### src/rtl/cu_stage_monitor_if.sv
// Stage-strobe bus between the CU sequencer and the stage monitor:
// the five stage strobes and error clear toward the monitor, status back.
interface cu_stage_monitor_if #(
   parameter int CNT_W = 16
);
   logic             IF_clk;
   logic             ID_clk;
   logic             ALU_clk;
   logic             MEM_clk;
   logic             BR_clk;
   logic             err_clr;
   logic [2:0]       stage_code;
   logic             retire;
   logic [CNT_W-1:0] instr_count;
   logic [CNT_W-1:0] cycle_count;
   logic             seq_err;
   logic [1:0]       err_kind;
   logic [2:0]       err_stage;

   modport master (
      output IF_clk, ID_clk, ALU_clk, MEM_clk, BR_clk, err_clr,
      input  stage_code, retire, instr_count, cycle_count, seq_err, err_kind, err_stage
   );

   modport slave (
      input  IF_clk, ID_clk, ALU_clk, MEM_clk, BR_clk, err_clr,
      output stage_code, retire, instr_count, cycle_count, seq_err, err_kind, err_stage
   );
endinterface

### src/rtl/cu_stage_monitor.sv
// Receive-side checker for the CU stage-strobe rotation IF->ID->ALU->MEM->BR->IF.
// Locks on an IF-only sample, counts retired instructions and tracked cycles,
// and latches the first protocol violation until err_clr.
module cu_stage_monitor #(
   parameter int CNT_W = 16
) (
   input  logic                 cpu_clk,
   input  logic                 reset,
   cu_stage_monitor_if.slave    bus
);
   typedef enum logic [1:0] {SYNC, TRACK, ERROR} state_t;

   localparam logic [4:0] OH_IF = 5'b10000;
   localparam logic [4:0] OH_ID = 5'b01000;

   state_t           state_q;
   logic [4:0]       exp_q;
   logic [2:0]       stage_code_q;
   logic             retire_q;
   logic [CNT_W-1:0] instr_q;
   logic [CNT_W-1:0] cycle_q;
   logic             seq_err_q;
   logic [1:0]       err_kind_q;
   logic [2:0]       err_stage_q;

   logic [4:0]       strobe_v;
   logic [4:0]       exp_d;
   logic [2:0]       exp_code;
   logic [1:0]       kind_d;
   logic [CNT_W-1:0] cycle_d;
   logic [CNT_W-1:0] instr_d;

   // Stage code 1..5 for a one-hot expected-stage vector (IF is the MSB).
   function automatic logic [2:0] code_of(input logic [4:0] oh);
      logic [2:0] c;
      case (oh)
         5'b10000: c = 3'd1;
         5'b01000: c = 3'd2;
         5'b00100: c = 3'd3;
         5'b00010: c = 3'd4;
         5'b00001: c = 3'd5;
         default:  c = 3'd0;
      endcase
      return c;
   endfunction

   // Decode the sampled strobes and precompute rotation, violation class and counter steps.
   always_comb begin
      strobe_v = {bus.IF_clk, bus.ID_clk, bus.ALU_clk, bus.MEM_clk, bus.BR_clk};
      exp_d    = {exp_q[0], exp_q[4:1]};
      exp_code = code_of(exp_q);
      if (strobe_v == 5'b00000)
         kind_d = 2'b01;
      else if ((strobe_v & (strobe_v - 5'd1)) != 5'b00000)
         kind_d = 2'b10;
      else
         kind_d = 2'b11;
      cycle_d  = (&cycle_q) ? cycle_q : cycle_q + 1'b1;
      instr_d  = instr_q + 1'b1;
   end

   // Monitor FSM: every status output is registered from the same sample edge.
   always_ff @(posedge cpu_clk or negedge reset) begin
      if (!reset) begin
         state_q      <= SYNC;
         exp_q        <= OH_IF;
         stage_code_q <= 3'd0;
         retire_q     <= 1'b0;
         instr_q      <= '0;
         cycle_q      <= '0;
         seq_err_q    <= 1'b0;
         err_kind_q   <= 2'b00;
         err_stage_q  <= 3'd0;
      end else begin
         retire_q <= 1'b0;
         case (state_q)
            SYNC: begin
               // The locking IF sample is the first tracked cycle.
               if (strobe_v == OH_IF) begin
                  state_q      <= TRACK;
                  stage_code_q <= 3'd1;
                  exp_q        <= OH_ID;
                  cycle_q      <= cycle_d;
               end
            end
            TRACK: begin
               if (strobe_v == exp_q) begin
                  stage_code_q <= exp_code;
                  exp_q        <= exp_d;
                  cycle_q      <= cycle_d;
                  if (exp_q[0]) begin
                     retire_q <= 1'b1;
                     instr_q  <= instr_d;
                  end
               end else begin
                  state_q      <= ERROR;
                  seq_err_q    <= 1'b1;
                  err_kind_q   <= kind_d;
                  err_stage_q  <= exp_code;
                  stage_code_q <= 3'd7;
               end
            end
            ERROR: begin
               // Counters deliberately survive the clear; only reset zeroes them.
               if (bus.err_clr) begin
                  state_q      <= SYNC;
                  exp_q        <= OH_IF;
                  seq_err_q    <= 1'b0;
                  err_kind_q   <= 2'b00;
                  err_stage_q  <= 3'd0;
                  stage_code_q <= 3'd0;
               end
            end
            default: begin
               state_q <= SYNC;
               exp_q   <= OH_IF;
            end
         endcase
      end
   end

   assign bus.stage_code  = stage_code_q;
   assign bus.retire      = retire_q;
   assign bus.instr_count = instr_q;
   assign bus.cycle_count = cycle_q;
   assign bus.seq_err     = seq_err_q;
   assign bus.err_kind    = err_kind_q;
   assign bus.err_stage   = err_stage_q;
endmodule

### src/flat_wrapper.sv
// flat-port wrapper written by rule: the top's interface ports become plain ports
module cu_stage_monitor_flat 
#(
   parameter int CNT_W = 16
)
  (cpu_clk, reset, bus_IF_clk, bus_ID_clk, bus_ALU_clk, bus_MEM_clk, bus_BR_clk, bus_err_clr, bus_stage_code, bus_retire, bus_instr_count, bus_cycle_count, bus_seq_err, bus_err_kind, bus_err_stage);
  cu_stage_monitor_if #(.CNT_W(CNT_W)) bus_i ();
  input  logic cpu_clk;
  input  logic reset;
  input wire logic [$bits(bus_i.IF_clk)-1:0] bus_IF_clk;
  input wire logic [$bits(bus_i.ID_clk)-1:0] bus_ID_clk;
  input wire logic [$bits(bus_i.ALU_clk)-1:0] bus_ALU_clk;
  input wire logic [$bits(bus_i.MEM_clk)-1:0] bus_MEM_clk;
  input wire logic [$bits(bus_i.BR_clk)-1:0] bus_BR_clk;
  input wire logic [$bits(bus_i.err_clr)-1:0] bus_err_clr;
  output wire logic [$bits(bus_i.stage_code)-1:0] bus_stage_code;
  output wire logic [$bits(bus_i.retire)-1:0] bus_retire;
  output wire logic [$bits(bus_i.instr_count)-1:0] bus_instr_count;
  output wire logic [$bits(bus_i.cycle_count)-1:0] bus_cycle_count;
  output wire logic [$bits(bus_i.seq_err)-1:0] bus_seq_err;
  output wire logic [$bits(bus_i.err_kind)-1:0] bus_err_kind;
  output wire logic [$bits(bus_i.err_stage)-1:0] bus_err_stage;
  assign bus_i.IF_clk = bus_IF_clk;
  assign bus_i.ID_clk = bus_ID_clk;
  assign bus_i.ALU_clk = bus_ALU_clk;
  assign bus_i.MEM_clk = bus_MEM_clk;
  assign bus_i.BR_clk = bus_BR_clk;
  assign bus_i.err_clr = bus_err_clr;
  assign bus_stage_code = bus_i.stage_code;
  assign bus_retire = bus_i.retire;
  assign bus_instr_count = bus_i.instr_count;
  assign bus_cycle_count = bus_i.cycle_count;
  assign bus_seq_err = bus_i.seq_err;
  assign bus_err_kind = bus_i.err_kind;
  assign bus_err_stage = bus_i.err_stage;
  cu_stage_monitor #(.CNT_W(CNT_W)) u_core (.cpu_clk(cpu_clk), .reset(reset), .bus(bus_i));
endmodule
### config.mk
export PLATFORM = ihp-sg13g2
export DESIGN_NAME = cu_stage_monitor_flat
export DESIGN_NICKNAME = d
export VERILOG_FILES = /design/src/rtl/cu_stage_monitor_if.sv /design/src/rtl/cu_stage_monitor.sv /design/src/flat_wrapper.sv
export SDC_FILE = /design/constraint.sdc
export NUM_CORES = 1
export LEC_CHECK = 0
export ABC_AREA = 1
export BUFFER_PORTS_ARGS = -buffer_cell sg13g2_buf_4
export CAP_MARGIN = 10
export CORE_MARGIN = 24
export CORE_UTILIZATION = 60
export CTS_CLUSTER_DIAMETER = 30
export CTS_CLUSTER_SIZE = 8
export DETAILED_ROUTE_END_ITERATION = 12
export GPL_TIMING_DRIVEN = 0
export HOLD_SLACK_MARGIN = 0.12
export PLACE_DENSITY = 0.83
export RECOVER_POWER = 25
export SLEW_MARGIN = 10
export SYNTH_ARGS = -nofsm -noshare
export SYNTH_HDL_FRONTEND = slang
export SYNTH_SLANG_ARGS = --single-unit
### constraint.sdc
create_clock -name cpu_clk -period 4 [get_ports cpu_clk]
set_input_delay 0.6 -clock cpu_clk [delete_from_list [all_inputs] [get_ports cpu_clk]]
set_output_delay 0.6 -clock cpu_clk [all_outputs]
set_load 0.05 [all_outputs]
### ihp-sg13g2_excerpts/config.mk
# From ihp-sg13g2/config.mk (excerpt)
# A value set with ?= is a default, which the design's own settings replace.
export DONT_USE_CELLS += \
sg13g2_lgcp_1 \
sg13g2_sighold \
sg13g2_slgcp_1 \
sg13g2_dfrbp_2
export CORE_MARGIN ?= 17.5
export PLACE_DENSITY ?= 0.65
export MIN_ROUTING_LAYER    ?= Metal2
export MAX_ROUTING_LAYER    ?= Metal5
### ihp-sg13g2_excerpts/tech.lef
# From ihp-sg13g2/lef/sg13g2_tech.lef (excerpt)
LAYER Metal2
  TYPE ROUTING ;
  DIRECTION VERTICAL ;
  PITCH 0.48 ;
  WIDTH 0.20 ;
END Metal2
LAYER Metal3
  TYPE ROUTING ;
  DIRECTION HORIZONTAL ;
  PITCH 0.42 ;
  WIDTH 0.20 ;
END Metal3
LAYER Metal4
  TYPE ROUTING ;
  DIRECTION VERTICAL ;
  PITCH 0.48 ;
  WIDTH 0.20 ;
END Metal4
LAYER Metal5
  TYPE ROUTING ;
  DIRECTION HORIZONTAL ;
  PITCH 0.42 ;
  WIDTH 0.20 ;
END Metal5
# From ihp-sg13g2/lef/sg13g2_stdcell.lef (excerpt)
SITE CoreSite
  CLASS CORE ;
  SIZE 0.48 BY 3.78 ;
END CoreSite
### ihp-sg13g2_excerpts/setRC.tcl
# From ihp-sg13g2/setRC.tcl (excerpt)
# kohm/um and pF/um, for estimates until the routed wires are extracted.
set_layer_rc -layer Metal2 -resistance 2.53519E-03 -capacitance 1.69121E-04
set_layer_rc -layer Metal3 -resistance 1.54329E-03 -capacitance 1.82832E-04
set_layer_rc -layer Metal4 -resistance 6.31424E-04 -capacitance 1.66454E-04
set_layer_rc -layer Metal5 -resistance 6.84051E-04 -capacitance 8.57431E-05
set_wire_rc -signal -resistance 2.07259E-03 -capacitance 1.73072E-04
set_wire_rc -clock -resistance 2.48603E-03 -capacitance 1.44812E-04
### ihp-sg13g2_excerpts/cells.lib
/* An excerpt, not the whole library; the values are those that the flow read. Cells: for some kinds
   of gate, the type with the most total area after synthesis of run 1. It also covers part of the
   worst setup path after layout of run 1. Some of that path's arcs have their delay table, with
   only the index points near the path's slews and loads. The other tables are samples, cut to their
   first index points. Other cells, attributes and tables are omitted. */
/* ihp-sg13g2/lib/sg13g2_stdcell_typ_1p20V_25C.lib */
library (sg13g2_stdcell_typ_1p20V_25C) {
  delay_model : table_lookup;
  capacitive_load_unit (1,pf);
  leakage_power_unit : "1pW";
  time_unit : "1ns";
  voltage_unit : "1V";
  nom_temperature : 25;
  nom_voltage : 1.2;
  operating_conditions (sg13g2_stdcell_typ_1p20V_25C) {
    process : 1;
    temperature : 25;
    voltage : 1.2;
  }
  lu_table_template (TIMING_DELAY_7x7ds1) {
    variable_1 : input_net_transition;
    variable_2 : total_output_net_capacitance;
  }
  power_lut_template (passive_POWER_7x1ds1) {
    variable_1 : input_transition_time;
  }
  cell (sg13g2_buf_8) {
    area : 23.5872;
    pin (X) {
      direction : "output";
      function : "A";
      timing () {
        related_pin : "A";
        timing_sense : positive_unate;
        timing_type : combinational;
        cell_rise (TIMING_DELAY_7x7ds1) {
          index_1 ("0.0186, 0.0966");
          index_2 ("0.001, 0.1872");
          values ( \
            "0.0558704, 0.128711", \
            "0.0936785, 0.167695" \
          );
        }
      }
    }
    pin (A) {
      direction : "input";
      capacitance : 0.00856578;
      rise_capacitance : 0.00870885;
      fall_capacitance : 0.00842272;
    }
  }
  cell (sg13g2_dfrbpq_1) {
    area : 48.9888;
    cell_leakage_power : 510.516;
    pin (Q) {
      direction : "output";
      function : "IQ";
      timing () {
        related_pin : "CLK";
        timing_sense : non_unate;
        timing_type : rising_edge;
        cell_rise (TIMING_DELAY_7x7ds1) {
          index_1 ("0.0186, 0.0966");
          index_2 ("0.0234, 0.039");
          values ( \
            "0.221556, 0.264872", \
            "0.259702, 0.303134" \
          );
        }
      }
    }
    pin (CLK) {
      direction : "input";
      capacitance : 0.00276968;
      rise_capacitance : 0.00296935;
      fall_capacitance : 0.00253673;
      internal_power () {
        rise_power (passive_POWER_7x1ds1) {
          index_1 ("0.0186, 0.0966");
          values ( \
            "0.0110468, 0.0106605" \
          );
        }
      }
    }
    pin (D) {
      direction : "input";
      capacitance : 0.00141962;
      rise_capacitance : 0.00140953;
      fall_capacitance : 0.00142972;
    }
    pin (RESET_B) {
      direction : "input";
      capacitance : 0.00508666;
      rise_capacitance : 0.00509659;
      fall_capacitance : 0.00507838;
    }
    ff (IQ,IQN) {
      clear : "RESET_B'";
      clocked_on : "CLK";
      next_state : "D";
    }
  }
  cell (sg13g2_nand2_1) {
    area : 7.2576;
    cell_leakage_power : 81.2456;
    pin (Y) {
      direction : "output";
      function : "!(A*B)";
      timing () {
        related_pin : "A";
        timing_sense : negative_unate;
        timing_type : combinational;
        cell_fall (TIMING_DELAY_7x7ds1) {
          index_1 ("0.0966, 0.174");
          index_2 ("0.001, 0.0234");
          values ( \
            "0.0529312, 0.165599", \
            "0.0657727, 0.201198" \
          );
        }
      }
    }
    pin (A) {
      direction : "input";
      capacitance : 0.00288593;
      rise_capacitance : 0.00292764;
      fall_capacitance : 0.00284422;
    }
    pin (B) {
      direction : "input";
      capacitance : 0.00297812;
      rise_capacitance : 0.00309603;
      fall_capacitance : 0.0028602;
    }
  }
  cell (sg13g2_nand2_2) {
    area : 10.8864;
    pin (Y) {
      direction : "output";
      function : "!(A*B)";
      timing () {
        related_pin : "A";
        timing_sense : negative_unate;
        timing_type : combinational;
        cell_rise (TIMING_DELAY_7x7ds1) {
          index_1 ("0.0966, 0.174, 0.3294, 0.6408");
          index_2 ("0.001, 0.0468");
          values ( \
            "0.0389719, 0.129352", \
            "0.0479238, 0.162963", \
            "0.0586559, 0.215349", \
            "0.0700427, 0.290943" \
          );
        }
      }
    }
    pin (A) {
      direction : "input";
      capacitance : 0.00559162;
      rise_capacitance : 0.00568422;
      fall_capacitance : 0.00549903;
    }
    pin (B) {
      direction : "input";
      capacitance : 0.00571313;
      rise_capacitance : 0.00595231;
      fall_capacitance : 0.00547395;
    }
  }
  cell (sg13g2_nand4_1) {
    area : 10.8864;
    pin (Y) {
      direction : "output";
      function : "!(A*B*C*D)";
      timing () {
        related_pin : "A";
        timing_sense : negative_unate;
        timing_type : combinational;
        cell_fall (TIMING_DELAY_7x7ds1) {
          index_1 ("0.0186, 0.0966, 0.174, 0.3294");
          index_2 ("0.001, 0.0234");
          values ( \
            "0.0571422, 0.23621", \
            "0.0832838, 0.269501", \
            "0.101703, 0.302745", \
            "0.128065, 0.362824" \
          );
        }
      }
    }
    pin (A) {
      direction : "input";
      capacitance : 0.00287103;
      rise_capacitance : 0.00290247;
      fall_capacitance : 0.00283958;
    }
    pin (B) {
      direction : "input";
      capacitance : 0.00301034;
      rise_capacitance : 0.00310698;
      fall_capacitance : 0.00291369;
    }
    pin (C) {
      direction : "input";
      capacitance : 0.00302907;
      rise_capacitance : 0.00313842;
      fall_capacitance : 0.00291972;
    }
    pin (D) {
      direction : "input";
      capacitance : 0.00299934;
      rise_capacitance : 0.00312127;
      fall_capacitance : 0.00287742;
    }
  }
  cell (sg13g2_nor2b_2) {
    area : 12.7008;
    pin (Y) {
      direction : "output";
      function : "!(A+!B_N)";
      timing () {
        related_pin : "A";
        timing_sense : negative_unate;
        timing_type : combinational;
        cell_rise (TIMING_DELAY_7x7ds1) {
          index_1 ("0.0966, 0.174, 0.3294");
          index_2 ("0.001, 0.0468, 0.078");
          values ( \
            "0.0513053, 0.202243, 0.292557", \
            "0.0617032, 0.235822, 0.327424", \
            "0.0761514, 0.293664, 0.394833" \
          );
        }
      }
    }
    pin (A) {
      direction : "input";
      capacitance : 0.00567165;
      rise_capacitance : 0.00582798;
      fall_capacitance : 0.00551533;
    }
    pin (B_N) {
      direction : "input";
      capacitance : 0.00268047;
      rise_capacitance : 0.00272502;
      fall_capacitance : 0.00263592;
    }
  }
  cell (sg13g2_xnor2_1) {
    area : 14.5152;
    cell_leakage_power : 194.767;
    pin (Y) {
      direction : "output";
      function : "!(A^B)";
    }
    pin (A) {
      direction : "input";
      capacitance : 0.00562179;
      rise_capacitance : 0.00565498;
      fall_capacitance : 0.0055886;
    }
    pin (B) {
      direction : "input";
      capacitance : 0.00508831;
      rise_capacitance : 0.00510961;
      fall_capacitance : 0.00506701;
    }
  }
}
# --- Cells and area after synthesis of run 1, for the excerpt's cell types ---
synth_cell_usage:
  columns: ["lib_cell", "n", "area_um2"]
  rows:
  - ["dfrbpq_1", 49, 2400.5]
  - ["nand2_1", 52, 377.4]
  - ["xnor2_1", 20, 290.3]
  - ["nand4_1", 6, 65.3]
  - ["nand2_2", 3, 32.7]
  - ["nor2b_2", 2, 25.4]
  - ["buf_8", 1, 23.6]
  - ["types not in the excerpt (16)", 138, 1190.2]
  - ["total", 271, 4405.3]

# --- Worst setup path after layout of run 1, arc by arc ---
# With extracted wires. A load is pins plus wire; the timer also models wire resistance, so a delay can differ from the table's value at that load.
layout_launch:
  kind: "flip-flop to flip-flop"
  launch_clock_arrival_ns: 0.2250
layout_path_arcs:
  columns: ["lib_cell", "pins", "edges", "input_wire_delay_ns", "input_transition_ns", "fanout", "load_pF", "arc_delay_ns", "out_arrival_ns"]
  rows:
  - ["dfrbpq_1", "CLK->Q", "rise->rise", 0.0000, 0.0446, 4, 0.0261, 0.2416, 0.4666]
  - ["nand2_2", "A->Y", "rise->fall", 0.0003, 0.1116, 3, 0.0168, 0.0943, 0.5612]
  - ["nor3_2", "C->Y", "fall->rise", 0.0002, 0.0736, 5, 0.0225, 0.1618, 0.7232]
  - ["nand4_1", "A->Y", "rise->fall", 0.0003, 0.1737, 3, 0.0170, 0.2456, 0.9691]
  - ["nor3_2", "C->Y", "fall->rise", 0.0001, 0.2282, 5, 0.0245, 0.2152, 1.1844]
  - ["nand4_1", "A->Y", "rise->fall", 0.0004, 0.2046, 2, 0.0142, 0.2298, 1.4145]
  - ["nor2b_2", "A->Y", "fall->rise", 0.0000, 0.2095, 3, 0.0175, 0.1310, 1.5456]
  - ["nand3_1", "A->Y", "rise->fall", 0.0003, 0.1134, 4, 0.0197, 0.1996, 1.7455]
  - ["nand2_2", "A->Y", "fall->rise", 0.0003, 0.1891, 4, 0.0213, 0.1016, 1.8474]
  - ["buf_8", "A->X", "rise->rise", 0.0002, 0.0816, 3, 0.0173, 0.0929, 1.9404]
  - ["buf_1", "A->X", "rise->rise", 0.0001, 0.0249, 8, 0.0386, 0.1601, 2.1006]
  - ["nand2_1", "A->Y", "rise->fall", 0.0004, 0.1625, 1, 0.0063, 0.0952, 2.1963]
  - ["nand2_1", "A->Y", "fall->rise", 0.0001, 0.0698, 1, 0.0026, 0.0423, 2.2386]
layout_path_end:
  arrival_time_ns: 2.2387
  required_ns: 4.1156
  setup_slack_ns: 1.8770

==> summary.md, run 1 <==
| Metric | Value |
|---|---|
| Status | `complete, no violations` |
| Leading post-synthesis cells by cell area | `dfrbpq_1 54%, nand2_1 8.6%, xnor2_1 6.6%` |
| CP max stage delay | `approximately 0.25 ns` |
| Metal3 WL | `~3300 um` |
| Antenna viol nets, final | `0` |
| Yosys warnings | `1` |
| Core footprint | `just over 7000 um^2` |
| Sequential fraction of the synthesis area | `0.5449` |
| Drt initial violations | `86` |
| Min cycle time layout | `2.123 ns` |
| # DRC | `0` |
| Largest net degree at the start of global routing | `9` |
| Yosys top cell area share | `0.5449` |
| Total GRT Usage | `0.05977` |
| Highest clock rate | `between 400 and 500 MHz` |
| Pint | `0.001009 W` |
| Period utilization | `0.5308` |
| Slew @ Worst Pin | `0.2908 ns` |
| Final layout net count | `351` |
| WP buf/inv | `2` |
| ANT cells | `0` |
| Final core occ | `0.7561` |
| Worst Skew | `0.004675 ns` |
| Cell accounting for the most synthesized area | `dfrbpq_1` |
| Full die area | `17870 um^2` |
| CP top delay family | `simple AND/OR/NAND/NOR gates` |
| WL/cell | `21.62 um` |
| Layout cell share with drive strength beyond 1 | `0.1925` |
| Top FF cell, synth | `dfrbpq_1` |
| Metal4 WL post-DR | `around 100 um` |
| Row cnt | `22` |
| Vias per cell | `about 5.6` |
| Placer Congestion | `0.4970` |
| DP HPWL | `6148 um` |
| CTS tree | `done` |
| Post-Route WL | `7523 um` |
| Final Hold Fails | `0` |
| Post-CTS Resized | `0` |
| Setup TNS | `0 ns` |
| #FFs+latches synth | `a little under 50` |
| Avg Cell Area, Syn | `16.26 um^2` |
| Synth Instances | `between 200 and 300` |
| CP Class | `reg2reg` |
| # Post-CTS Setup Buffers | `0` |
| Mapped Area | `4405 um^2` |
| Slew Limit Fails | `0` |
| Number of detailed-route iterations in the first pass | `4` |
| Area Overhead vs Synth | `21.95%` |
| I/O pin count | `50` |
| Cell depth of the worst flop-to-flop path | `12` |
| FILL cells | `327` |
| CP Cell Sequence | `nand2_2 > nor3_2 > nand4_1 > nor3_2 > nand4_1 > nor2b_2 > nand3_1 > nand2_2 > buf_8 > buf_1 > nand2_1 > nand2_1` |
| Hold path depth | `1` |
| CTS hold repair buffers | `0` |
| PwrDens | `263.4 nW/um^2` |
| Most common cell in the netlist | `nand2_1` |
| CP endpoint kind | `register` |
| Leak Pwr | `142.2 nW` |
| Slew HR | `0.8840` |
| CTS Root Cell | `buf_4` |
| WP data required | `between 4 and 5 ns` |
| Global-route wire length before repair | `12070 um` |
| Total grt overflow | `0` |
| Die H | `133.7 um` |
| Metal2 Wirelength | `4159 um` |
| TritonCTS buffer count | `9` |
| Startpoint Class | `register` |
| Clk sinks | `49` |
| Syn nets | `279` |
| Starting Density | `0.6200` |
| Crit path max fanout | `8` |
| Clock share of power | `0.137` |
| Clock-pin slew on the worst setup and hold paths | `roughly 0.050 ns` |
| Final setup viols | `0` |
| P_sw | `0.0004056 W` |
| Register Area | `~2400 um^2` |
| Max Cap Violations | `0` |
| Clock Latency Late Sink | `0.23 ns` |
| Max-fanout violation count | `0` |
| Die span in x | `133.7 um` |
| Synth cell types | `23` |
| Initial antenna violation count | `0` |
| Multi-input logic area | `1791 um^2` |
| Hold/Removal Path Class | `reg2reg` |
| VDD IR max | `0.003182 V` |
| Worst path arrival time | `between 2 and 2.5 ns` |
| # port buffers | `49` |
| Sw Ratio | `0.2866` |
| Total number of H-tree levels | `3` |
| Sequential Power Share | `0.578` |
| Slowest cell on crit path | `nand4_1` |
| Comb power frac | `0.284` |
| Vias in the first global route | `around 2.0k` |
| CP Depth | `12` |
| Via Count | `1950` |
| Tap cell count | `0` |
| RSZ-0062 raised after global routing | `no` |
| Clk buf depth | `2` |
| Commonest cells in the synthesized netlist | `52 x nand2_1, 49 x dfrbpq_1, 32 x inv_1, 22 x nand3_1, 22 x nor2_1` |
==> placed cells by master, fill, tap and decap left out <==
cell type,instances
buf_4,57
nand2_1,52
dfrbpq_1,49
inv_1,39
nor2_1,22
nand3_1,22
xnor2_1,20
o21ai_1,19
buf_1,13
a21oi_1,10
xor2_1,9
nor2b_1,7
nand4_1,6
nor3_1,5
nand2_2,3
nor3_2,3
nor2b_2,2
nor4_1,2
a21o_1,2
and3_1,1
a22oi_1,1
mux2_1,1
buf_8,1
buf_2,1
dlygate4sd2_1,1
==> worst reg2reg max path, delay by kind of cell, from the launching register on <==
kind	cells	stage delay, ns
buf+inv	2	0.25
simple gates	10	1.52
flops	1	0.24
==> state kept, by name, indices dropped and copies added, names as in the netlist <==
register	flops
u_core.bus.cycle_count	16
u_core.bus.err_kind	2
u_core.bus.err_stage	3
u_core.bus.instr_count	16
u_core.bus.retire	1
u_core.bus.seq_err	1
u_core.bus.stage_code	3
u_core.exp_q	5
u_core.state_q	2
==> layout make-up <==
cell class                      instances  area share
Clock buffer                            9     0.02432
Sequential cell                        49      0.4468
Multi-Input combinational cell        187      0.3333
Timing Repair Buffer                   61      0.1486
Clock inverter                          7    0.007092
Inverter                               32     0.03242
Buffer                                  3    0.007430
==> power by group through the flow <==
| stage | combinational (W) | sequential [W] | clock, W |
|---|---|---|---|
| 2_1_floorplan | 0.000180 | 0.000910 | 0 |
| 4_1_cts | 0.000406 | 0.000819 | 0.000199 |
| 5_1_grt | 0.000437 | 0.000826 | 0.000219 |
| 3_3_place_gp | 0.000390 | 0.000826 | 0 |
| 6_report | 0.000402 | 0.000819 | 0.000194 |
| 3_5_place_dp | 0.000405 | 0.000828 | 0 |
==> per-stage QoR <==
stage               cell area, um^2  power, W  setup WS (ns)  hold WS [ns]  cells
global route                   5372  0.001481          1.623        0.3247    348
CTS                            5372  0.001424          1.862        0.3026    348
global placement               5117  0.001215          1.824        0.2810    320
finish                         5372  0.001415          1.877        0.3012    348
floorplan                      4405  0.001090          2.102        0.3081    271
detailed placement             5204  0.001233          1.730        0.2870    332
==> routing by layer <==
layer   up-vias  part of all wire  GRT usage
Metal5        -                 0          0
Metal2      854              0.55     0.1555
Metal3       31              0.43    0.09075
Metal1     1065                 -          -
Metal4        0             0.014  0.0005210
==> cells by family after synthesis <==
group,after synthesis,synth area share
DFF,49,0.5449
buffers and inverters,35,0.04860
xor gates and xnor gates,29,0.09555
muxes,1,0.004119
AOI/OAI and AO/OA,32,0.06795
and+or+nand+nor,125,0.2389
==> worst paths after layout <==
kind	slack, ns	endpoint	start
max	1.88	u_core.bus.cycle_count[4]	u_core.bus.cycle_count[0]
min	0.30	u_core.bus.instr_count[6]	u_core.bus.instr_count[6]
max reg2reg	1.88	u_core.bus.cycle_count[4]	u_core.bus.cycle_count[0]
min reg2reg	0.30	u_core.bus.instr_count[6]	u_core.bus.instr_count[6]
max in group asynchronous	2.77	u_core.bus.cycle_count[3]	reset
min in group asynchronous	0.93	u_core.bus.cycle_count[9]	reset
No activity file was read; power rests on OpenSTA's default activity.
==> run 2: changes to the inputs <==
--- a/config.mk
+++ b/config.mk
@@ -5,17 +5,17 @@
 export SDC_FILE = /design/constraint.sdc
 export NUM_CORES = 1
 export LEC_CHECK = 0
-export ABC_AREA = 1
+export ABC_AREA = 0
 export BUFFER_PORTS_ARGS = -buffer_cell sg13g2_buf_4
 export CAP_MARGIN = 10
 export CORE_MARGIN = 24
-export CORE_UTILIZATION = 60
+export CORE_UTILIZATION = 55
 export CTS_CLUSTER_DIAMETER = 30
 export CTS_CLUSTER_SIZE = 8
 export DETAILED_ROUTE_END_ITERATION = 12
 export GPL_TIMING_DRIVEN = 0
 export HOLD_SLACK_MARGIN = 0.12
-export PLACE_DENSITY = 0.83
+export PLACE_DENSITY = 0.77
 export RECOVER_POWER = 25
 export SLEW_MARGIN = 10
 export SYNTH_ARGS = -nofsm -noshare
==> constraint.sdc (replaced) <==
create_clock -name cpu_clk -period 2 [get_ports cpu_clk]
set_input_delay 0.3 -clock cpu_clk [delete_from_list [all_inputs] [get_ports cpu_clk]]
set_output_delay 0.3 -clock cpu_clk [all_outputs]
set_load 0.05 [all_outputs]
==> run 2 against run 1 <==
  * First-iteration DRC count rose by 31%
  * Flip-flop and latch count unchanged
  * Setup slack worse by 1.6 ns
  * Clock power rose by 100%
  * Maximum frequency rose by 21%
  * Total power grew 54%
  * Highest routed layer unchanged
  * Hold slack worse by 0.067 ns
  * Critical path depth down 1
  * Sequential share of layout area decreased by 0.33 points
  * Via count decreased by 2.7%
  * Non-clock buffer count up 8
  * Wire length grew 2.4%
==> summary.md, run 2 <==
| Metric | Value |
|---|---|
| Status | `complete, no violations (unchanged)` |
| Placer Congestion | `0.4976 (was 0.4970)` |
| Clk sinks | `49 (unchanged)` |
| # Post-CTS Setup Buffers | `0 (unchanged)` |
| Post-route insts no fill | `314 (was 348)` |
| VDD IR max | `0.005169 V (was 0.003182 V)` |
| Register Area | `2400 um^2 (unchanged)` |
| Yosys top cell area share | `0.5409 (was 0.5449)` |
| Synth Instances | `235 (was 271)` |
| P_sw | `0.0004629 W (was 0.0004056 W)` |
| CTS Root Cell | `buf_4 (unchanged)` |
| Antenna viol nets, final | `0 (unchanged)` |
| Commonest non-fill, non-tap cell in the layout | `buf_4 (unchanged)` |
| #FFs+latches synth | `49 (unchanged)` |
| CP Class | `reg2reg (unchanged)` |
| Area Overhead vs Synth | `21.95% (about the same)` |
| Final Hold Fails | `0 (unchanged)` |
| Post-Route WL | `7701 um (was 7523 um)` |
| Syn nets | `243 (was 279)` |
| Leading post-synthesis cells by cell area | `dfrbpq_1 54%, xnor2_1 8.2%, nand3_1 3.9% (was dfrbpq_1 54%, nand2_1 8.6%, xnor2_1 6.6%)` |
| Row cnt | `23 (was 22)` |
| Layout cell share with drive strength beyond 1 | `0.2229 (was 0.1925)` |
| FILL cells | `373 (was 327)` |
| Synth cell types | `33 (was 23)` |
| Largest net degree at the start of global routing | `9 (unchanged)` |
| Most common cell in the netlist | `dfrbpq_1 (was nand2_1)` |
| RSZ-0062 raised after global routing | `no (unchanged)` |
| Sw Ratio | `0.2118 (was 0.2866)` |
| CTS tree | `done (unchanged)` |
| Avg Cell Area, Syn | `18.89 um^2 (was 16.26 um^2)` |
| Simple-Gate Fraction of Synth Area | `0.2052 (was 0.2389)` |
| Fin Hold WS | `0.2345 ns (was 0.3012 ns)` |
| Multi-input logic area | `1785 um^2 (was 1791 um^2)` |
| Total GRT Usage | `0.05823 (was 0.05977)` |
| Global-route wire length before repair | `12720 um (was 12070 um)` |
| CP endpoint kind | `register (unchanged)` |
| WP data required | `2.12 ns (was 4.12 ns)` |
| Die span in x | `137.8 um (was 133.7 um)` |
| Number of detailed-route iterations in the first pass | `4 (unchanged)` |
| Min cycle time layout | `1.759 ns (was 2.123 ns)` |
| Drt initial violations | `113 (was 86)` |
| Cell accounting for the most synthesized area | `dfrbpq_1 (unchanged)` |
| DP HPWL | `6231 um (was 6148 um)` |
| TritonCTS buffer count | `9 (unchanged)` |
| Core footprint | `7804 um^2 (was 7105 um^2)` |
| Commonest cells in the synthesized netlist | `49 x dfrbpq_1, 25 x xnor2_1, 19 x nand3_1 (was 52 x nand2_1, 49 x dfrbpq_1, 32 x inv_1, 22 x nand3_1, 22 x nor2_1)` |
| Pre-CTS worst setup slack | `0.2664 ns (was 1.730 ns)` |
| Placed insts | `298 (was 332)` |
| Startpoint Class | `register (unchanged)` |
| Total Power | `0.002185 W (was 0.001415 W)` |
| PwrDens | `403.8 nW/um^2 (was 263.4 nW/um^2)` |
| Vias per cell | `6.041 (was 5.603)` |
| Final WS setup | `0.2412 ns (was 1.877 ns)` |
| Total grt overflow | `0 (unchanged)` |
| Starting Density | `0.5687 (was 0.6200)` |
| Leak Pwr | `185.5 nW (was 142.2 nW)` |
| Top FF cell, synth | `dfrbpq_1 (unchanged)` |
| I/O pin count | `50 (unchanged)` |
| Tap cell count | `0 (unchanged)` |
| Sequential fraction of the synthesis area | `0.5409 (was 0.5449)` |
| Final setup viols | `0 (unchanged)` |
| Full die area | `19000 um^2 (was 17870 um^2)` |
| Post-CTS Resized | `0 (unchanged)` |
| Clk buf depth | `2 (unchanged)` |
| Metal4 WL post-DR | `137 um (was 104 um)` |
| Metal3 WL | `3592 um (was 3259 um)` |
| Setup TNS | `0 ns (unchanged)` |
| Initial antenna violation count | `0 (unchanged)` |
| Total number of H-tree levels | `3 (unchanged)` |
| Die H | `137.8 um (was 133.7 um)` |
| Crit path max fanout | `8 (unchanged)` |
| XOR/XNOR share of the synthesized area | `0.1145 (was 0.09555)` |
| Max Cap Violations | `0 (unchanged)` |
| Max-fanout violation count | `0 (unchanged)` |
| Comb power frac | `0.153 (was 0.284)` |
| Largest family of logic cells by synthesized area | `simple AND/OR/NAND/NOR gates (unchanged)` |
| Mapped Area | `4438 um^2 (was 4405 um^2)` |
| Sequential Power Share | `0.668 (was 0.578)` |
| Highest clock rate | `568.6 MHz (was 471.0 MHz)` |
| Hold/Removal Path Class | `in2reg (was reg2reg)` |
| Clock share of power | `0.179 (was 0.137)` |
| Slew @ Worst Pin | `0.2572 ns (was 0.2908 ns)` |
| # DRC | `0 (unchanged)` |
| Compound-Gate Fraction of Synth Area | `0.06211 (was 0.06795)` |
| Slew Limit Fails | `0 (unchanged)` |
| Period utilization | `0.8794 (was 0.5308)` |
| CTS hold repair buffers | `0 (unchanged)` |
| Clock-pin slew on the worst setup and hold paths | `0.05 ns (about the same)` |
| Pint | `0.001722 W (was 0.001009 W)` |
| Clock Latency Late Sink | `0.23 ns (about the same)` |
| Via Count | `1897 (was 1950)` |
| Final layout net count | `317 (was 351)` |
| Vias in the first global route | `1986 (was 1988)` |
| WL/cell | `24.53 um (was 21.62 um)` |
| # port buffers | `49 (unchanged)` |
| Yosys warnings | `1 (unchanged)` |
| Most frequent cells in the layout | `60 x buf_4, 49 x dfrbpq_1, 25 x xnor2_1, 24 x inv_1, 19 x nand3_1 (was 57 x buf_4, 52 x nand2_1, 49 x dfrbpq_1, 39 x inv_1)` |
| Metal2 Wirelength | `3972 um (was 4159 um)` |
| Worst Skew | `0.003493 ns (was 0.004675 ns)` |
| Slew HR | `0.8974 (was 0.8840)` |
| Worst path arrival time | `1.87 ns (was 2.24 ns)` |
| ANT cells | `0 (unchanged)` |
| Multiplexer share of the synthesized area | `0.02044 (was 0.004119)` |
-- run 2: power groups by stage --
stage | Clock (W) | Sequential (W) | Combinational, W
2_1_floorplan | 0 | 0.00158 | 0.0000952
3_3_place_gp | 0 | 0.00148 | 0.000332
3_5_place_dp | 0 | 0.00148 | 0.000341
4_1_cts | 0.000401 | 0.00146 | 0.000341
5_1_grt | 0.000442 | 0.00147 | 0.000361
6_report | 0.000390 | 0.00146 | 0.000335
-- run 2: final cells by class --
| class | count | area share |
|---|---|---|
| plain buffers | 9 | 0.02950 |
| clock buffers | 9 | 0.02414 |
| clock inverters | 7 | 0.007040 |
| inverters | 17 | 0.01710 |
| multi-input cells | 160 | 0.3299 |
| flip-flops and latches | 49 | 0.4435 |
| repair buffers | 63 | 0.1488 |
-- run 2: critical path, cell delays in order (launching register included) --
cell,delay (ns)
dfrbpq_1,0.22
buf_16,0.09
buf_1,0.16
xnor2_1,0.14
nand3_1,0.10
buf_4,0.11
o21ai_1,0.13
buf_4,0.15
buf_8,0.08
buf_1,0.16
nand4_1,0.18
xnor2_1,0.12
-- run 2: logic make-up (layout without fill, tap and decap cells) --
group                  Yosys count  after routing
XOR/XNOR                        35             35
AND/OR/NAND/NOR                 92             92
buffers and inverters           26            105
AO/OA/AOI/OAI                   28             28
multiplexers                     5              5
flip-flops                      49             49
-- run 2: final timing paths --
| path | startpoint | to | slack (ns) | depth (start not counted) |
|---|---|---|---|---|
| max in group asynchronous | reset | u_core.exp_q[3] | 1.25 | 3 |
| setup reg to reg | u_core.exp_q[0] | u_core.bus.cycle_count[12] | 0.24 | 11 |
| hold reg to reg | u_core.bus.err_stage[1] | u_core.bus.err_stage[1] | 0.29 | 2 |
| min in group asynchronous | reset | u_core.exp_q[0] | 0.45 | 2 |
| setup / recovery | u_core.exp_q[0] | u_core.bus.cycle_count[12] | 0.24 | 11 |
| hold / removal | bus_err_clr | u_core.state_q[1] | 0.23 | 2 |
-- run 2: per-stage QoR --
stage	utilization	area (um^2)
2_1_floorplan	-	4438
3_3_place_gp	0.6598	5149
3_5_place_dp	0.6729	5251
4_1_cts	0.6945	5420
5_1_grt	0.6936	5412
6_report	0.6936	5412
-- run 2: layer usage --
metal / up-vias / track usage / share of wire
Metal1: 1005 / - / -
Metal4: 0 / 0 / 0.018
Metal2: 861 / 0.1453 / 0.52
Metal3: 31 / 0.09359 / 0.47
Metal5: - / 0 / 0
==> run 3: changes to the inputs <==
--- a/config.mk
+++ b/config.mk
@@ -8,7 +8,8 @@
 export ABC_AREA = 0
 export BUFFER_PORTS_ARGS = -buffer_cell sg13g2_buf_4
 export CAP_MARGIN = 10
-export CORE_MARGIN = 24
+export CORE_ASPECT_RATIO = 1.4
+export CORE_MARGIN = 20
 export CORE_UTILIZATION = 55
 export CTS_CLUSTER_DIAMETER = 30
 export CTS_CLUSTER_SIZE = 8
==> constraint.sdc (replaced) <==
create_clock -name cpu_clk -period 1.64 [get_ports cpu_clk]
set_input_delay 0.246 -clock cpu_clk [delete_from_list [all_inputs] [get_ports cpu_clk]]
set_output_delay 0.246 -clock cpu_clk [all_outputs]
set_load 0.05 [all_outputs]
==> run 3 against run 2 <==
  * Global-route usage is 0.72 points higher
  * Wire length is 0.86% lower
  * Largest power group unchanged
  * Flip-flop and latch count stayed put
  * Register-to-register slack worse by 0.14 ns
  * Largest cell class unchanged
  * Combinational power is 21% higher
==> summary.md, run 3 (same netlist as run 2, synthesis figures left out) <==
| Metric | Value |
|---|---|
| Slew Limit Fails | `0 (unchanged)` |
| Post-Layout Inst Area | `5412 um^2 (unchanged)` |
| Slew @ Worst Pin | `0.2628 ns (was 0.2572 ns)` |
| Min cycle time layout | `1.540 ns (was 1.759 ns)` |
| Die span in x | `115.9 um (was 137.8 um)` |
| Area Overhead vs Synth | `21.95% (unchanged)` |
| Post-CTS Resized | `0 (unchanged)` |
| Drt initial violations | `100 (was 113)` |
| Clock Latency Late Sink | `0.23 ns (about the same)` |
| Top Metal Used | `Metal5 (was Metal4)` |
| Crit path max fanout | `8 (unchanged)` |
| Slew HR | `0.8952 (was 0.8974)` |
| CP Cell Sequence | `nor2b_2 > nand3_1 > o21ai_1 > buf_4 > buf_8 > buf_1 > nand4_1 > xnor2_1 (was buf_16 > buf_1 > xnor2_1 > nand3_1 > buf_4 > o21ai_1 > buf_4 > buf_8 > buf_1 > nand4_1 > xnor2_1)` |
| Worst Skew | `0.004730 ns (was 0.003493 ns)` |
| Largest net degree at the start of global routing | `9 (unchanged)` |
| FILL cells | `382 (was 373)` |
| Placed inst area | `5251 um^2 (unchanged)` |
| Full die area | `16960 um^2 (was 19000 um^2)` |
| CP endpoint kind | `register (unchanged)` |
| Total grt overflow | `0 (unchanged)` |
| Core footprint | `7691 um^2 (was 7804 um^2)` |
| CP top delay family | `simple AND/OR/NAND/NOR gates (was buffers and inverters)` |
| # DRC | `0 (unchanged)` |
| Leak Pwr | `172.8 nW (was 185.5 nW)` |
| Total GRT Usage | `0.06547 (was 0.05823)` |
| Worst path arrival time | `1.65 ns (was 1.87 ns)` |
| Status | `complete, no violations (unchanged)` |
| Starting Density | `0.5770 (was 0.5687)` |
| Die H | `146.3 um (was 137.8 um)` |
| Clk sinks | `49 (unchanged)` |
| Clk buf depth | `2 (unchanged)` |
| Metal2 Wirelength | `4158 um (was 3972 um)` |
| Register Area | `2400 um^2 (unchanged)` |
| Total number of H-tree levels | `3 (unchanged)` |
| Final Hold Fails | `0 (unchanged)` |
| Antenna viol nets, final | `0 (unchanged)` |
| DP HPWL | `6074 um (was 6231 um)` |
| Global-route wire length before repair | `12340 um (was 12720 um)` |
| Row cnt | `27 (was 23)` |
| Metal4 WL post-DR | `303 um (was 137 um)` |
| CP max stage delay | `0.25 ns (was 0.22 ns)` |
| Number of detailed-route iterations in the first pass | `4 (unchanged)` |
| Max-fanout violation count | `0 (unchanged)` |
| CTS tree | `done (unchanged)` |
| PwrDens | `491.5 nW/um^2 (was 403.8 nW/um^2)` |
| Startpoint Class | `register (unchanged)` |
| CTS Root Cell | `buf_4 (unchanged)` |
| ANT cells | `0 (unchanged)` |
| Hold/Removal Path Class | `in2reg (unchanged)` |
| Post-Route WL | `7635 um (was 7701 um)` |
| Vias in the first global route | `1935 (was 1986)` |
| Slowest cell on crit path | `dfrbpq_1 (unchanged)` |
| WL/cell | `24.32 um (was 24.53 um)` |
| CP Class | `reg2reg (unchanged)` |
| Tap cell count | `0 (unchanged)` |
| CTS hold repair buffers | `0 (unchanged)` |
| Most frequent cells in the layout | `60 x buf_4, 49 x dfrbpq_1, 25 x xnor2_1, 24 x inv_1, 19 x nand3_1 (unchanged)` |
| WP buf/inv | `3 (was 6)` |
| Layout cell share with drive strength beyond 1 | `0.2229 (unchanged)` |
| # Post-CTS Setup Buffers | `0 (unchanged)` |
| Final setup viols | `0 (unchanged)` |
| Final layout net count | `317 (unchanged)` |
| Initial antenna violation count | `0 (unchanged)` |
| VDD IR max | `0.005007 V (was 0.005169 V)` |
| Max Cap Violations | `0 (unchanged)` |
| # port buffers | `49 (unchanged)` |
| Metal3 WL | `3145 um (was 3592 um)` |
| TritonCTS buffer count | `9 (unchanged)` |
| I/O pin count | `50 (unchanged)` |
| RSZ-0062 raised after global routing | `no (unchanged)` |
| Highest clock rate | `649.3 MHz (was 568.6 MHz)` |
| Multi-input logic area | `1785 um^2 (unchanged)` |
| Vias per cell | `6.061 (was 6.041)` |
| Via Count | `1903 (was 1897)` |
| R2R Setup Slk | `0.1 ns (was 0.24 ns)` |
| Period utilization | `0.9391 (was 0.8794)` |
| Clock-pin slew on the worst setup and hold paths | `0.05 ns (about the same)` |
| WP data required | `1.75 ns (was 2.12 ns)` |
| Commonest non-fill, non-tap cell in the layout | `buf_4 (unchanged)` |
| Placer Congestion | `0.5121 (was 0.4976)` |
| Setup TNS | `0 ns (unchanged)` |
==> run 3: cell counts in the layout (fill, tap and decap cells not counted) <==
Identical to the previous run, type by type.
==> run 3: worst reg2reg max path, delay by kind of cell (launching register included) <==
family,cells,stage delay [ns]
flops,1,0.25
buf+inv,3,0.39
compound gates,1,0.14
xor+xnor,1,0.11
simple gates,3,0.54
==> run 3: metrics by stage <==
stage / power (W) / util / cells / worst slack [ns] / hold WS, ns
4_1_cts: 0.002684 / 0.7046 / 314 / 0.08764 / 0.1711
3_5_place_dp: 0.002214 / 0.6827 / 298 / 0.1043 / 0.2695
2_1_floorplan: 0.002044 / - / 235 / 0.2832 / 0.3099
5_1_grt: 0.002769 / 0.7037 / 314 / 0.0008419 / 0.1612
6_report: 0.002660 / 0.7037 / 314 / 0.09993 / 0.1830
3_3_place_gp: 0.002202 / 0.6695 / 284 / 0.2705 / 0.2696
==> run 3: power by group <==
| group | switching [W] | total [W] | internal [W] |
|---|---|---|---|
| combinational | 0.000243 | 0.000405 | 0.000162 |
| clock | 0.000261 | 0.000476 | 0.000215 |
| sequential | 0.0000564 | 0.00178 | 0.00172 |
| total | 0.000560 | 0.00266 | 0.00210 |
==> run 3: metal layers <==
layer,vias up,GRT usage
Metal1,1005,-
Metal2,853,0.1768
Metal3,42,0.09459
Metal4,3,0.001973
Metal5,-,0
==> run 3: worst paths after layout <==
path                                            startpoint                    endpoint  cells after the start
max in group asynchronous                            reset           u_core.bus.retire                      3
worst max-delay path                     u_core.state_q[0]  u_core.bus.cycle_count[12]                      8
worst min-delay path                           bus_err_clr           u_core.state_q[1]                      2
worst min register to register  u_core.bus.instr_count[15]  u_core.bus.instr_count[15]                      1
worst max register to register           u_core.state_q[0]  u_core.bus.cycle_count[12]                      8
min in group asynchronous                            reset           u_core.state_q[1]                      2
==> run 3: cell type report <==
| cell class | count | area share |
|---|---|---|
| Clock buffer | 9 | 0.02414 |
| Clock inverter | 7 | 0.007040 |
| Buffer | 9 | 0.02950 |
| Timing Repair Buffer | 63 | 0.1488 |
| Sequential cell | 49 | 0.4435 |
| Multi-Input combinational cell | 160 | 0.3299 |
| Inverter | 17 | 0.01710 |
